### config.mk
export PLATFORM = asap7
export DESIGN_NAME = moving_average_n
export DESIGN_NICKNAME = d
export VERILOG_FILES = /design/src/rtl/moving_average_n.sv
export SDC_FILE = /design/constraint.sdc
export NUM_CORES = 1
export LEC_CHECK = 0
export BUFFER_PORTS_ARGS = -buffer_cell BUFx2_ASAP7_75t_R
export CAP_MARGIN = 20
export CORE_ASPECT_RATIO = 0.7
export CORE_UTILIZATION = 43
export CORNER = BC
export CTS_BUF_LIST = BUFx4_ASAP7_75t_R BUFx8_ASAP7_75t_R
export DETAILED_ROUTE_END_ITERATION = 10
export GPL_ROUTABILITY_DRIVEN = 0
export GPL_TIMING_DRIVEN = 0
export MAX_ROUTING_LAYER = M5
export SYNTH_ARGS = -nofsm -noshare
export SYNTH_HDL_FRONTEND = slang
export SYNTH_SLANG_ARGS = --single-unit
### constraint.sdc
# times in ps, capacitances in fF
create_clock -name system1000 -period 610 [get_ports system1000]
set_input_delay 61 -clock system1000 [delete_from_list [all_inputs] [get_ports system1000]]
set_output_delay 61 -clock system1000 [all_outputs]
set_load 2 [all_outputs]
### src/rtl/moving_average_n.sv
// Moving average over a power-of-two window of signed samples.
// One-cycle latency; running sum plus floor or round-half-up average.
module moving_average_n #(
  parameter int WIDTH      = 8,
  parameter int LOG2_DEPTH = 2,
  parameter int ROUND      = 0
) (
  input  logic                                system1000,
  input  logic                                system1000_rstn,
  input  logic                                in_valid,
  input  logic signed [WIDTH-1:0]             in_data,
  input  logic                                clear,
  output logic                                out_valid,
  output logic signed [WIDTH-1:0]             out_data,
  output logic signed [WIDTH+LOG2_DEPTH-1:0]  out_sum,
  output logic                                out_full
);

  localparam int DEPTH = 1 << LOG2_DEPTH;
  localparam int SW    = WIDTH + LOG2_DEPTH;

  localparam logic [LOG2_DEPTH:0] FILL_MAX =
    (LOG2_DEPTH+1)'(DEPTH);

  localparam logic signed [SW:0] HALF =
    (SW+1)'((ROUND != 0) ? (1 << (LOG2_DEPTH-1)) : 0);

  localparam logic signed [SW:0] MAXV =
    $signed({{(LOG2_DEPTH+2){1'b0}}, {(WIDTH-1){1'b1}}});

  localparam logic signed [SW:0] MINV =
    $signed({{(LOG2_DEPTH+2){1'b1}}, {(WIDTH-1){1'b0}}});

  logic signed [WIDTH-1:0] buf_q [DEPTH];
  logic [LOG2_DEPTH-1:0]   wptr_q;
  logic [LOG2_DEPTH:0]     fill_q;
  logic [LOG2_DEPTH:0]     fill_next;
  logic signed [SW-1:0]    sum_q;
  logic signed [SW-1:0]    sum_next;
  logic signed [SW-1:0]    in_ext;
  logic signed [SW-1:0]    old_ext;
  logic signed [SW:0]      biased;
  logic signed [SW:0]      shifted;
  logic signed [WIDTH-1:0] avg_next;

  assign in_ext  = {{LOG2_DEPTH{in_data[WIDTH-1]}}, in_data};
  assign old_ext = {{LOG2_DEPTH{buf_q[wptr_q][WIDTH-1]}},
                    buf_q[wptr_q]};

  // Sum width absorbs DEPTH full-scale samples, so no overflow.
  assign sum_next = sum_q + in_ext - old_ext;

  // One extra bit keeps the rounding bias from wrapping.
  assign biased  = {sum_next[SW-1], sum_next} + HALF;
  assign shifted = biased >>> LOG2_DEPTH;

  always_comb begin
    avg_next = shifted[WIDTH-1:0];
    unique case (1'b1)
      (shifted > MAXV): avg_next = MAXV[WIDTH-1:0];
      (shifted < MINV): avg_next = MINV[WIDTH-1:0];
      default:          avg_next = shifted[WIDTH-1:0];
    endcase
  end

  assign fill_next = (fill_q == FILL_MAX) ?
                     fill_q : fill_q + 1'b1;

  always_ff @(posedge system1000 or negedge system1000_rstn) begin
    if (!system1000_rstn) begin
      for (int i = 0; i < DEPTH; i++) buf_q[i] <= '0;
      wptr_q    <= '0;
      fill_q    <= '0;
      sum_q     <= '0;
      out_valid <= 1'b0;
      out_data  <= '0;
      out_sum   <= '0;
      out_full  <= 1'b0;
    end else if (clear) begin
      for (int i = 0; i < DEPTH; i++) buf_q[i] <= '0;
      wptr_q    <= '0;
      fill_q    <= '0;
      sum_q     <= '0;
      out_valid <= 1'b0;
      out_data  <= '0;
      out_sum   <= '0;
      out_full  <= 1'b0;
    end else if (in_valid) begin
      buf_q[wptr_q] <= in_data;
      wptr_q    <= wptr_q + 1'b1;
      fill_q    <= fill_next;
      sum_q     <= sum_next;
      out_valid <= 1'b1;
      out_data  <= avg_next;
      out_sum   <= sum_next;
      out_full  <= (fill_next == FILL_MAX);
    end else begin
      out_valid <= 1'b0;
    end
  end

endmodule

== After elaboration in Yosys (flattened, before gate mapping) ==
Cells that the tools add are included.

* Register bits: 57
* Output and inout bits: 20
* Word-level logic and storage cells: 45

* $add $sub $neg: 4
* Order comparisons: 4
* Equality and inequality tests: 2
* Mux-type cells: 22
* Bitwise logic cells: 1
* Reduce and logical (&&, ||, !) cells: 2

{| class="wikitable"
|+ Operators with widths
! cell !! number
|-
| $mux W32 || 2
|-
| $mux W8 || 5
|-
| $bwmux W32 || 1
|-
| $mux W10 || 2
|-
| $bmux W8 S2 || 1
|-
| $demux W8 S2 || 1
|-
| $pmux W8 S2 || 1
|-
| $add A10 B8 Y10 || 1
|-
| $sub A10 B8 Y10 || 1
|-
| $mux W3 || 3
|-
| $gt A8 B8 Y1 const B || 1
|-
| $lt A8 B8 Y1 const B || 1
|-
| $eq A3 B3 Y1 const B || 2
|-
| $mux W1 || 4
|-
| $mux W2 || 2
|-
| $add A3 B1 Y3 const B || 1
|-
| $ge A3 B3 Y1 const B || 1
|-
| $lt A3 B1 Y1 const B || 1
|-
| $not A2 Y3 || 1
|-
| $add A2 B1 Y2 const B || 1
|-
| $reduce_bool A2 Y1 || 1
|-
| $logic_and A1 B1 Y1 || 1
|}

== Depth between registers and ports, before layout ==
Gate-level depths: netlist of run 1.

* Word-level depth: 9
* Mapped depth: 14
* Depth with buffers taken out: 13

== Worst setup path after synthesis of run 1 ==
OpenSTA, ideal clock, no wires.

* Kind: register to register
* Start: register wptr_q[1]
* End: register out_data[6]
* Setup time: 15.1 ps
* Arrival: 350.8 ps
* Data required time: 594.9 ps
* Slack: 244.1 ps
* Cell stages (with the launch flop): 15
* Path through: DFFASRHQNx1 > BUFx6f > BUFx2 > NAND2x1 > OA211x2 > AO21x1 > FAx1 > FAx1 > INVx1 > MAJx2 > AO221x1 > AND4x1 > OR3x1 > XNOR2x2 > AOI21x1

* Word-level cells in the longest chain between the ends: 9
* Elaborated cells on any way between the ends: 10

{| class="wikitable"
|+ RTL lines
! what !! RTL line !! text
|-
| start, declared || 35 || <nowiki>logic [LOG2_DEPTH-1:0] wptr_q;</nowiki>
|-
| start signal, assigned || 90 || <nowiki>wptr_q <= wptr_q + 1'b1;</nowiki>
|-
| $not A2 Y3 (not written as such) * || 47, 48 ||
|-
| $bmux W8 S2 * || 47, 48 ||
|-
| $mux W8 (not written as such) * (2 in a row) || 47, 48 ||
|-
| $sub A10 B8 Y10 * || 51 || <nowiki>assign sum_next = sum_q + in_ext - old_ext;</nowiki>
|-
| $lt A8 B8 Y1 or $gt A8 B8 Y1 (tied branches) || 61, 60 ||
|-
| $pmux W8 S2 * || 59 || <nowiki>unique case (1'b1)</nowiki>
|-
| $mux W8 * || 88 || <nowiki>end else if (in_valid) begin</nowiki>
|-
| $mux W8 * || 79 || <nowiki>end else if (clear) begin</nowiki>
|-
| end signal, assigned || 94 || <nowiki>out_data <= avg_next;</nowiki>
|-
| end, declared || 14 || <nowiki>output logic signed [WIDTH-1:0] out_data,</nowiki>
|}

Every way passes the cells marked *; elsewhere a longest branch is shown, timed or not. The select of a mux whose other input is x is not followed.
A chain may end at the register's enable or synchronous reset.

== Worst setup path in the final report of run 1 ==
Same ends and word-level chain as after synthesis.

==> impl_metrics.csv, run 1 <==
group,metric,value,unit
clock_network,clockBufferDepth,2,
worst_setup_path,cp_cell_sequence,"BUFx6f -> BUFx2 -> NAND2x1 -> OA211x2 -> AO21x1 -> FAx1 -> FAx1 -> INVx1 -> MAJx2 -> AO221x1 -> AND4x1 -> OR3x1 -> XNOR2x2 -> AOI21x1",
route,routed_via_density,6.868,
worst_setup_path,cp_top_family,"adder cells",
sta,worstMarginPinSlew,174.5,ps
clock_network,insertion_delay,45,ps
final_layout,mostFrequentLayoutCell,"BUFx2",
sta,max_clock_freq,2519,MHz
floorplan,num_rows,31,
power_and_ir_drop,p_clk_frac,0.138,
worst_setup_path,setup.worst_path.end_class,"flop",
sta,skew,3.254,ps
floorplan,die_area,154.2,µm²
clock_network,cts_tree,"built",
route,initialDrtViolationCount,94,
power_and_ir_drop,power.leakage,28.05,nW
synthesis,postSynthCellCount,336,
sta,fin_tns_setup,0,ps
floorplan,die_x,14.42,µm
global_route,grt.overflow.total,0,
route,drt_wl_total,986,µm
global_route,grt_pass1_wl,1558,µm
clock_network,cts_made_buffers,5,
power_and_ir_drop,seq_power_share,0.251,
clock_network,cts_setup_buffers,0,
floorplan,num_io_pins,32,
worst_setup_path,cp.required,643,ps
sta,max_slew_margin,0.4548,
power_and_ir_drop,peakVddDrop,2.586,mV
sta,layout_min_cycle_time,397.0,ps
power_and_ir_drop,p_sw,0.1876,mW
power_and_ir_drop,switching_share,0.4059,
route,antenna_left,0,
global_route,grt_use_total,0.1055,
synthesis,seq_area_frac_synth,0.4000,
sta,setup_viol,0,
synthesis,yosysWarnings,1,
floorplan,die_y,10.69,µm
clock_network,cts.clk_slew.worst_paths,22,ps
placement,place_hpwl,717.1,µm
worst_setup_path,cp_num_buf_inv,3,
route,vias,3331,
clock_network,cts-resized-gates,0,
sta,timing.final.crit_share,0.6508,
outcome,outcome,"complete, no violations",
sta,hold_viol_final,0,
worst_setup_path,crit_fanout,10,
final_layout,final_cell_mix,"BUFx2 (59), NAND2x1 (49), OA211x2 (49), DFFASRHQNx1 (49), TIEHIx1 (49)",
synthesis,syn_area,46.44,µm²
route,remaining_drc_errors,0,
clock_network,hold_buffers,0,
min_path,hold_class,"input port to flop",
worst_setup_path,max_stage_delay,68,ps
final_layout,syn2layout_area_growth,14.82,%
global_route,grt_max_degree,50,
clock_network,h-tree-depth,2,
placement,portBuffers,31,
clock_network,cts.sinks,49,
sta,slew_violations,0,
route,routedWlPerCell,2.033,µm
sta,rsz0062_at_grt,"false",
final_layout,antennaDiodeCount,0,
worst_setup_path,path_common_cell,"FAx1",
synthesis,synth_cell_types,29,
final_layout,finalNetCount,443,
worst_setup_path,crit_arrival,430,ps
worst_setup_path,critPathKind,"flop to flop",
flow_run,maxCapViolCount,0,
final_layout,fin_util,0.5151,
global_route,grt_pass1_vias,3071,
route,drt_first_pass_iters,3,
clock_network,cts-root-buf,"BUFx4",
synthesis,syn_avg_cell_area,0.1382,µm²
synthesis,ys_ff_latch,49,
power_and_ir_drop,powerDensity,8668,nW/µm²
worst_setup_path,crit_slowest_cell,"FAx1",
power_and_ir_drop,comb_power_share,0.612,
worst_setup_path,critPathLaunchType,"flop",
power_and_ir_drop,internal_power,0.2746,mW
floorplan,placeableCoreArea,103.5,µm²
final_layout,drive_above_1_share,0.3995,
floorplan,initial_core_util,0.4487,
==> stage by stage <==
stage	power (mW)	hold WS, ps	setup WS [ps]	instance area [µm²]	std cells
final	0.4622	35.28	213.0	53.32	485
after global routing	0.4800	34.76	197.8	53.32	485
after CTS	0.4638	34.07	214.4	53.32	485
after detailed placement	0.4006	54.99	217.0	52.60	477
after global placement	0.3991	54.88	216.8	52.60	477
after floorplan	0.3573	44.10	244.1	48.54	384
==> logic make-up after synthesis <==
family          Yosys count  share of synthesized area
xor+xnor                 17                    0.05871
flops                    49                     0.4000
simple gates             96                     0.1830
compound gates           86                     0.2094
buf+inv                  71                    0.08854
fa+ha+maj                16                    0.05934
other cells               1                  0.0009419
==> layer usage <==
layer  global-route usage  vias to the layer above  wire length, µm
M7                      -                        -                0
M6                      -                        0                0
M5                0.01393                        0               19
M4                0.02170                       23               93
M3                 0.1503                      182              429
M2                 0.2089                     1902              444
M1                      -                     1224                -
==> worst paths after layout <==
check / cells past startpoint / slack, ps / to / from
min: 3 / 35 / out_data[6] / clear
min in group asynchronous: 1 / 47 / buf_q[14] / system1000_rstn
max in group asynchronous: 1 / 527 / out_data[1] / system1000_rstn
max reg2reg: 14 / 213 / out_data[6] / wptr_q[1]
min reg2reg: 2 / 55 / out_full / out_full
max: 14 / 213 / out_data[6] / wptr_q[1]
==> registers in the layout, indices dropped and copies added, names as in the netlist <==
name	flops
out_full	1
buf_q	32
fill_q	3
out_sum	3
wptr_q	2
out_valid	1
out_data	7
==> power groups by stage <==
stage	Clock (mW)	Combinational [mW]	Sequential, mW
after floorplan	0	0.241	0.116
after global placement	0	0.281	0.118
after detailed placement	0	0.282	0.118
after CTS	0.0652	0.283	0.116
after global routing	0.0679	0.295	0.117
final	0.0636	0.283	0.116
==> worst min-delay path, cell delays in order <==
cell     delay (ps)
BUFx2            14
AO21x1           12
AOI21x1           6
==> cells in the mapped netlist <==
cell type | number | area (µm²)
OR5x1 | 1 | 0.1166
BUFx3 | 2 | 0.1750
OR4x1 | 2 | 0.2041
AOI211x1 | 1 | 0.1750
MAJx2 | 7 | 0.9185
XOR2x2 | 10 | 1.604
XNOR2x2 | 7 | 1.123
OA21x2 | 3 | 0.3062
OR2x2 | 11 | 0.9623
AND2x2 | 11 | 0.9623
TIEHIx1 | 1 | 0.04374
BUFx6f | 1 | 0.1458
AND4x1 | 3 | 0.3062
AO33x2 | 1 | 0.1458
NAND2x1 | 49 | 4.287
AO21x1 | 15 | 1.312
AO32x1 | 1 | 0.1166
NOR2x1 | 2 | 0.1750
OAI21x1 | 9 | 1.050
DFFASRHQNx1 | 49 | 18.57
AO221x1 | 2 | 0.2916
AND3x1 | 10 | 0.8748
OR3x1 | 7 | 0.6124
FAx1 | 9 | 1.837
OA211x2 | 49 | 5.715
INVx1 | 40 | 1.750
AOI21x1 | 4 | 0.4666
BUFx2 | 28 | 2.041
AOI22x1 | 1 | 0.1458
==> final cells by class <==
cell class,count,area (µm²)
Clock buffer,5,0.5103
Inverter,40,1.750
Timing Repair Buffer,31,2.260
Multi-Input combinational cell,215,23.71
Tie cell,49,2.143
Sequential cell,49,18.57
Fill cell,562,50.18
Buffer,31,2.362
Clock inverter,3,0.2041
Tap cell,62,1.808
(Power assumes the default switching activity.)
==> run 2, diff against run 1 <==
ABC_AREA = 1   (was unset)
clock period = 390 ps   (was 610 ps; I/O delays follow)
==> impl_metrics.csv, run 2 <==
group,metric,value,unit
final_layout,largest_register_ffs,32,
final_layout,final-seq-area,18.57,µm²
final_layout,antennaDiodeCount,0,
route,drt_first_pass_iters,4,
clock_network,cts_setup_buffers,1,
global_route,grt_pass1_wl,1392,µm
final_layout,fillers,560,
outcome,outcome,"complete, no violations",
synthesis,async_flop_share,1.000,
final_layout,final_cell_area,49.57,µm²
clock_network,cts-resized-gates,0,
placement,placed_area,48.77,µm²
clock_network,h-tree-depth,2,
placement,place_hpwl,652.4,µm
worst_setup_path,crit_fanout,10,
route,routed_via_density,6.551,
synthesis,syn_area,42.73,µm²
clock_network,cts_tree,"built",
final_layout,top_regs,"buf_q (32), out_data (7)",
synthesis,seq_area_frac_synth,0.4347,
worst_setup_path,cp.required,421,ps
synthesis,post-synth-top-count-cell,"INVx1",
sta,timing.final.crit_share,0.9563,
sta,setup_viol,0,
global_route,grt_use_total,0.1010,
sta,max_slew_margin,0.4357,
global_route,grt_max_degree,50,
final_layout,syn2layout_area_growth,16.00,%
synthesis,ys.flop_type,"DFFASRHQNx1",
min_path,hold_class,"input port to asynchronous set/reset pin",
sta,slew_violations,0,
final_layout,final_cells,450,
synthesis,synth_common_cells,"INVx1 (69), DFFASRHQNx1 (49), AO22x1 (42)",
synthesis,synth.area.top_cells,"DFFASRHQNx1 (43%), AO22x1 (13%), INVx1 (7.1%), NOR2x1 (5.5%), FAx1 (4.3%)",
floorplan,die_area,143.9,µm²
sta,worstMarginPinSlew,180.6,ps
worst_setup_path,critPathKind,"flop to flop",
final_layout,finalNetCount,410,
final_layout,mostFrequentLayoutCell,"INVx1",
floorplan,placeableCoreArea,96.23,µm²
final_layout,drive_above_1_share,0.2051,
route,remaining_drc_errors,0,
clock_network,cts.sinks,49,
clock_network,cts.clk_slew.worst_paths,21,ps
synthesis,ys_ff_latch,49,
worst_setup_path,rrSetupSlack,17,ps
sta,skew,2.906,ps
worst_setup_path,critPathLaunchType,"flop",
sta,hold_viol_final,0,
clock_network,hold_buffers,0,
placement,portBuffers,30,
power_and_ir_drop,power.leakage,21.84,nW
clock_network,clockBufferDepth,2,
flow_run,maxCapViolCount,0,
clock_network,cts_made_buffers,5,
final_layout,multi_input_area,19.87,µm²
route,initialDrtViolationCount,91,
sta,max_clock_freq,2681,MHz
global_route,grt.overflow.total,0,
power_and_ir_drop,peakVddDrop,3.402,mV
route,vias,2948,
sta,rsz0062_at_grt,"false",
floorplan,die_y,10.34,µm
synthesis,postSynthCellCount,303,
final_layout,regMostFlops,"buf_q",
final_layout,final_cell_mix,"INVx1 (69), DFFASRHQNx1 (49), TIEHIx1 (49)",
synthesis,synth_top_area_cell,"DFFASRHQNx1",
route,drt_wl_total,880,µm
floorplan,num_rows,30,
floorplan,die_x,13.92,µm
synthesis,synth_cell_types,29,
synthesis,syn_avg_cell_area,0.1410,µm²
route,routedWlPerCell,1.956,µm
floorplan,initial_core_util,0.4441,
worst_setup_path,crit_arrival,404,ps
route,antenna_left,0,
sta,fin_tns_setup,0,ps
synthesis,synth_top_area_frac,0.4347,
worst_setup_path,setup.worst_path.end_class,"flop",
synthesis,yosysWarnings,1,
global_route,grt_pass1_vias,2718,
sta,layout_min_cycle_time,373.0,ps
placement,dpl.cell_count,441,
clock_network,cts-root-buf,"BUFx4",
power_and_ir_drop,powerDensity,12490,nW/µm²
clock_network,insertion_delay,45,ps
floorplan,num_io_pins,32,
## run 2: cell types whose count changed in the layout (fill, tap and decap cells not counted), sizes merged, moves of 6 or more
cell,previous run,this run
INV,43,74
NAND2,49,13
OA211,49,1
AO22,0,42
AO21,15,8
NOR2,2,29
OR3,7,1
BUF,67,50
MAJ,7,1
OR2,11,3
## run 2: critical path, stage by stage, from the launching register on
cell	delay [ps]
DFFASRHQNx1	44
BUFx6f	20
INVx1	20
NOR2x1	27
AO22x1	28
AO221x1	27
FAx1	46
AND2x2	29
NOR2x1	10
NAND2x1	10
AOI22x1	17
AND3x1	25
OAI21x1	10
AO21x1	20
AND2x2	18
OAI22x1	8
## run 2: final cells by class
class | count | area share
buffer | 14 | 0.02206
clock buffer | 5 | 0.01029
clock inverter | 3 | 0.004118
inverter | 71 | 0.06353
multi-input combinational | 168 | 0.4009
sequential | 49 | 0.3747
tap | 60 | 0.03529
tie | 49 | 0.04324
timing repair buffer | 31 | 0.04588
## run 2: metrics by stage
| step | setup WS, ps | hold slack, ps | util | total power [mW] |
|---|---|---|---|---|
| 3_3_place_gp | -18.07 | 45.39 | 0.5068 | 0.5204 |
| 2_1_floorplan | 14.84 | 22.10 | - | 0.4648 |
| 3_5_place_dp | -19.67 | 45.57 | 0.5068 | 0.5230 |
| 5_1_grt | 5.010 | 29.09 | 0.5152 | 0.6461 |
| 4_1_cts | 20.55 | 25.94 | 0.5152 | 0.6229 |
| 6_report | 17.03 | 18.36 | 0.5152 | 0.6190 |
## run 2: power breakdown
part	switching, mW	internal (mW)
sequential	0.0185	0.148
combinational	0.188	0.166
clock	0.0642	0.0346
## run 2: cells by family (layout without fill, tap and decap cells)
group	count (synthesis)	count (layout)	share of synthesized area
AOI/OAI and AO/OA	85	85	0.2477
xor gates and xnor gates	8	8	0.03037
adders and majority gates	10	10	0.04606
buffers and inverters	85	124	0.09928
DFF	49	49	0.4347
other	1	49	0.001024
and+or+nand+nor	65	65	0.1409
## run 2: layer usage
metal,up-vias,global-route usage,wire length (µm)
M1,1092,-,-
M2,1693,0.1992,393
M3,138,0.1458,409
M4,25,0.01854,61
M5,0,0.01532,15
M6,0,-,0
M7,-,-,0
## run 2: path summary, 6_finish.rpt
| check | depth (start not counted) | endpoint | startpoint |
|---|---|---|---|
| min reg2reg | 2 | buf_q[30] | buf_q[30] |
| min | 1 | buf_q[10] | system1000_rstn |
| max in group asynchronous | 1 | buf_q[20] | system1000_rstn |
| max reg2reg | 15 | out_data[6] | wptr_q[0] |
| max | 15 | out_data[6] | wptr_q[0] |
| min in group system1000 | 4 | out_sum[0] | in_data[0] |
==> run 3, diff against run 2 <==
ABC_AREA = 0   (was 1)
CORE_ASPECT_RATIO = 1.75   (was 0.7)
==> impl_metrics.csv, run 3 (synthesis results as in run 1) <==
group,metric,value,unit
sta,max_clock_freq,2655,MHz
worst_setup_path,crit_arrival,408,ps
global_route,grt_use_total,0.1030,
route,routed_via_density,6.119,
clock_network,cts-resized-gates,0,
sta,rsz0062_at_grt,"false",
global_route,grt.overflow.total,0,
floorplan,num_rows,50,
power_and_ir_drop,peakVddDrop,2.884,mV
power_and_ir_drop,power.leakage,28.46,nW
route,remaining_drc_errors,0,
worst_setup_path,cp_cell_sequence,"BUFx6f -> BUFx2 -> NAND2x1 -> OA211x2 -> AO21x1 -> FAx1 -> BUFx3 -> FAx1 -> INVx1 -> MAJx2 -> AO221x1 -> AND4x1 -> OR3x1 -> XNOR2x2 -> AOI21x1",
sta,hold_viol_final,0,
global_route,grt_pass1_vias,3108,
final_layout,finalNetCount,449,
sta,worstMarginPinSlew,172.4,ps
worst_setup_path,critPathKind,"flop to flop",
global_route,grt_max_degree,50,
final_layout,multi_input_area,23.71,µm²
placement,place_hpwl,733.2,µm
floorplan,placeableCoreArea,105.0,µm²
route,drt-m2-wl,332,µm
final_layout,top_regs,"buf_q (32), out_data (7)",
worst_setup_path,cp_num_buf_inv,4,
clock_network,h-tree-depth,2,
final_layout,final-seq-area,18.57,µm²
floorplan,initial_core_util,0.4424,
route,wl_m4,48,µm
floorplan,die_area,155.2,µm²
worst_setup_path,critPathLaunchType,"flop",
route,drt_first_pass_iters,4,
clock_network,cts.sinks,49,
floorplan,die_y,15.75,µm
worst_setup_path,rrSetupSlack,13,ps
placement,placed_area,53.71,µm²
outcome,outcome,"complete, no violations",
worst_setup_path,crit_slowest_cell,"FAx1",
route,drt_wl_total,965,µm
final_layout,final_cell_area,54.94,µm²
final_layout,antennaDiodeCount,0,
route,initialDrtViolationCount,71,
sta,skew,2.915,ps
final_layout,largest_register_ffs,32,
floorplan,num_io_pins,32,
clock_network,insertion_delay,44,ps
route,antenna_left,0,
clock_network,clockBufferDepth,2,
clock_network,cts_made_buffers,5,
worst_setup_path,max_stage_delay,45,ps
sta,setup_viol,0,
worst_setup_path,path_common_cell,"FAx1",
worst_setup_path,cp_top_family,"adder cells",
clock_network,cts.clk_slew.worst_paths,20,ps
placement,portBuffers,31,
final_layout,regMostFlops,"buf_q",
sta,max_slew_margin,0.4613,
clock_network,cts_tree,"built",
floorplan,die_x,9.855,µm
min_path,hold_class,"input port to flop",
worst_setup_path,cp.required,422,ps
flow_run,maxCapViolCount,0,
clock_network,cts-root-buf,"BUFx4",
sta,fin_tns_setup,0,ps
final_layout,final_cell_mix,"BUFx2 (59), NAND2x1 (49), OA211x2 (49), DFFASRHQNx1 (49), TIEHIx1 (49)",
route,routedWlPerCell,1.828,µm
power_and_ir_drop,powerDensity,13260,nW/µm²
worst_setup_path,setup.worst_path.end_class,"flop",
global_route,grt_pass1_wl,1550,µm
final_layout,mostFrequentLayoutCell,"BUFx2",
route,wl_m3,563,µm
sta,slew_violations,0,
sta,timing.final.crit_share,0.9659,
final_layout,fillers,608,
sta,layout_min_cycle_time,376.7,ps
final_layout,syn2layout_area_growth,18.31,%
worst_setup_path,crit_fanout,10,
route,vias,3231,
final_layout,drive_above_1_share,0.4065,
clock_network,hold_buffers,0,
[run 3: changes by cell type in the layout (fill, tap and decap cells not counted), moves of 7 or more]
| cell | before | now |
|---|---|---|
| AO21x1 | 8 | 15 |
| AO22x1 | 42 | 0 |
| BUFx2 | 43 | 59 |
| INVx1 | 69 | 40 |
| NAND2x1 | 13 | 49 |
| NOR2x1 | 27 | 2 |
| OA211x2 | 1 | 49 |
| OR2x2 | 3 | 11 |
[run 3: metrics by stage]
stage	setup WS [ps]	util	hold slack (ps)	instances	power, mW
after floorplan	24.09	-	22.10	384	0.5589
after global placement	-8.504	0.5117	54.48	515	0.6214
after detailed placement	-10.31	0.5117	54.38	515	0.6246
after CTS	11.92	0.5217	13.02	526	0.7267
after global routing	0.2160	0.5233	13.20	528	0.7573
final	13.29	0.5233	14.15	528	0.7287
[run 3: power breakdown]
part | leakage (nW) | total, mW | internal (mW) | switching, mW
Sequential | 5.14 | 0.181 | 0.155 | 0.0259
Clock | 0.462 | 0.0940 | 0.0333 | 0.0607
Combinational | 22.9 | 0.454 | 0.251 | 0.203
[run 3: path summary, 6_finish.rpt]
kind / from / endpoint / cells past startpoint
worst max-delay path: wptr_q[1] / out_data[6] / 15
worst min-delay path: in_valid / out_valid / 2
worst max register to register: wptr_q[1] / out_data[6] / 15
worst min register to register: out_full / out_full / 2
max in group asynchronous: system1000_rstn / buf_q[8] / 1
min in group asynchronous: system1000_rstn / out_data[1] / 1
[run 3: final cells by class]
type / count / area share
tie cells: 49 / 0.03901
inverters: 40 / 0.03185
plain buffers: 31 / 0.04299
well taps: 100 / 0.05308
flip-flops and latches: 49 / 0.3381
repair buffers: 37 / 0.05175
clock inverters: 2 / 0.002389
multi-input cells: 215 / 0.4315
clock buffers: 5 / 0.009289
[run 3: repair_timing]
item / 4_1_cts / 5_1_grt
setup buffers: 4 / 2
pin swaps: 2 / 1
setup endpoints to repair: 3 / 1
[run 3: routing by layer]
metal | share of wire | track usage | vias up
M3 | 0.58 | 0.1926 | 119
M5 | 0.022 | 0.02036 | 0
M2 | 0.34 | 0.1494 | 1860
M4 | 0.050 | 0.01432 | 18
M6 | 0 | - | 0
M1 | - | - | 1234
M7 | 0 | - | -
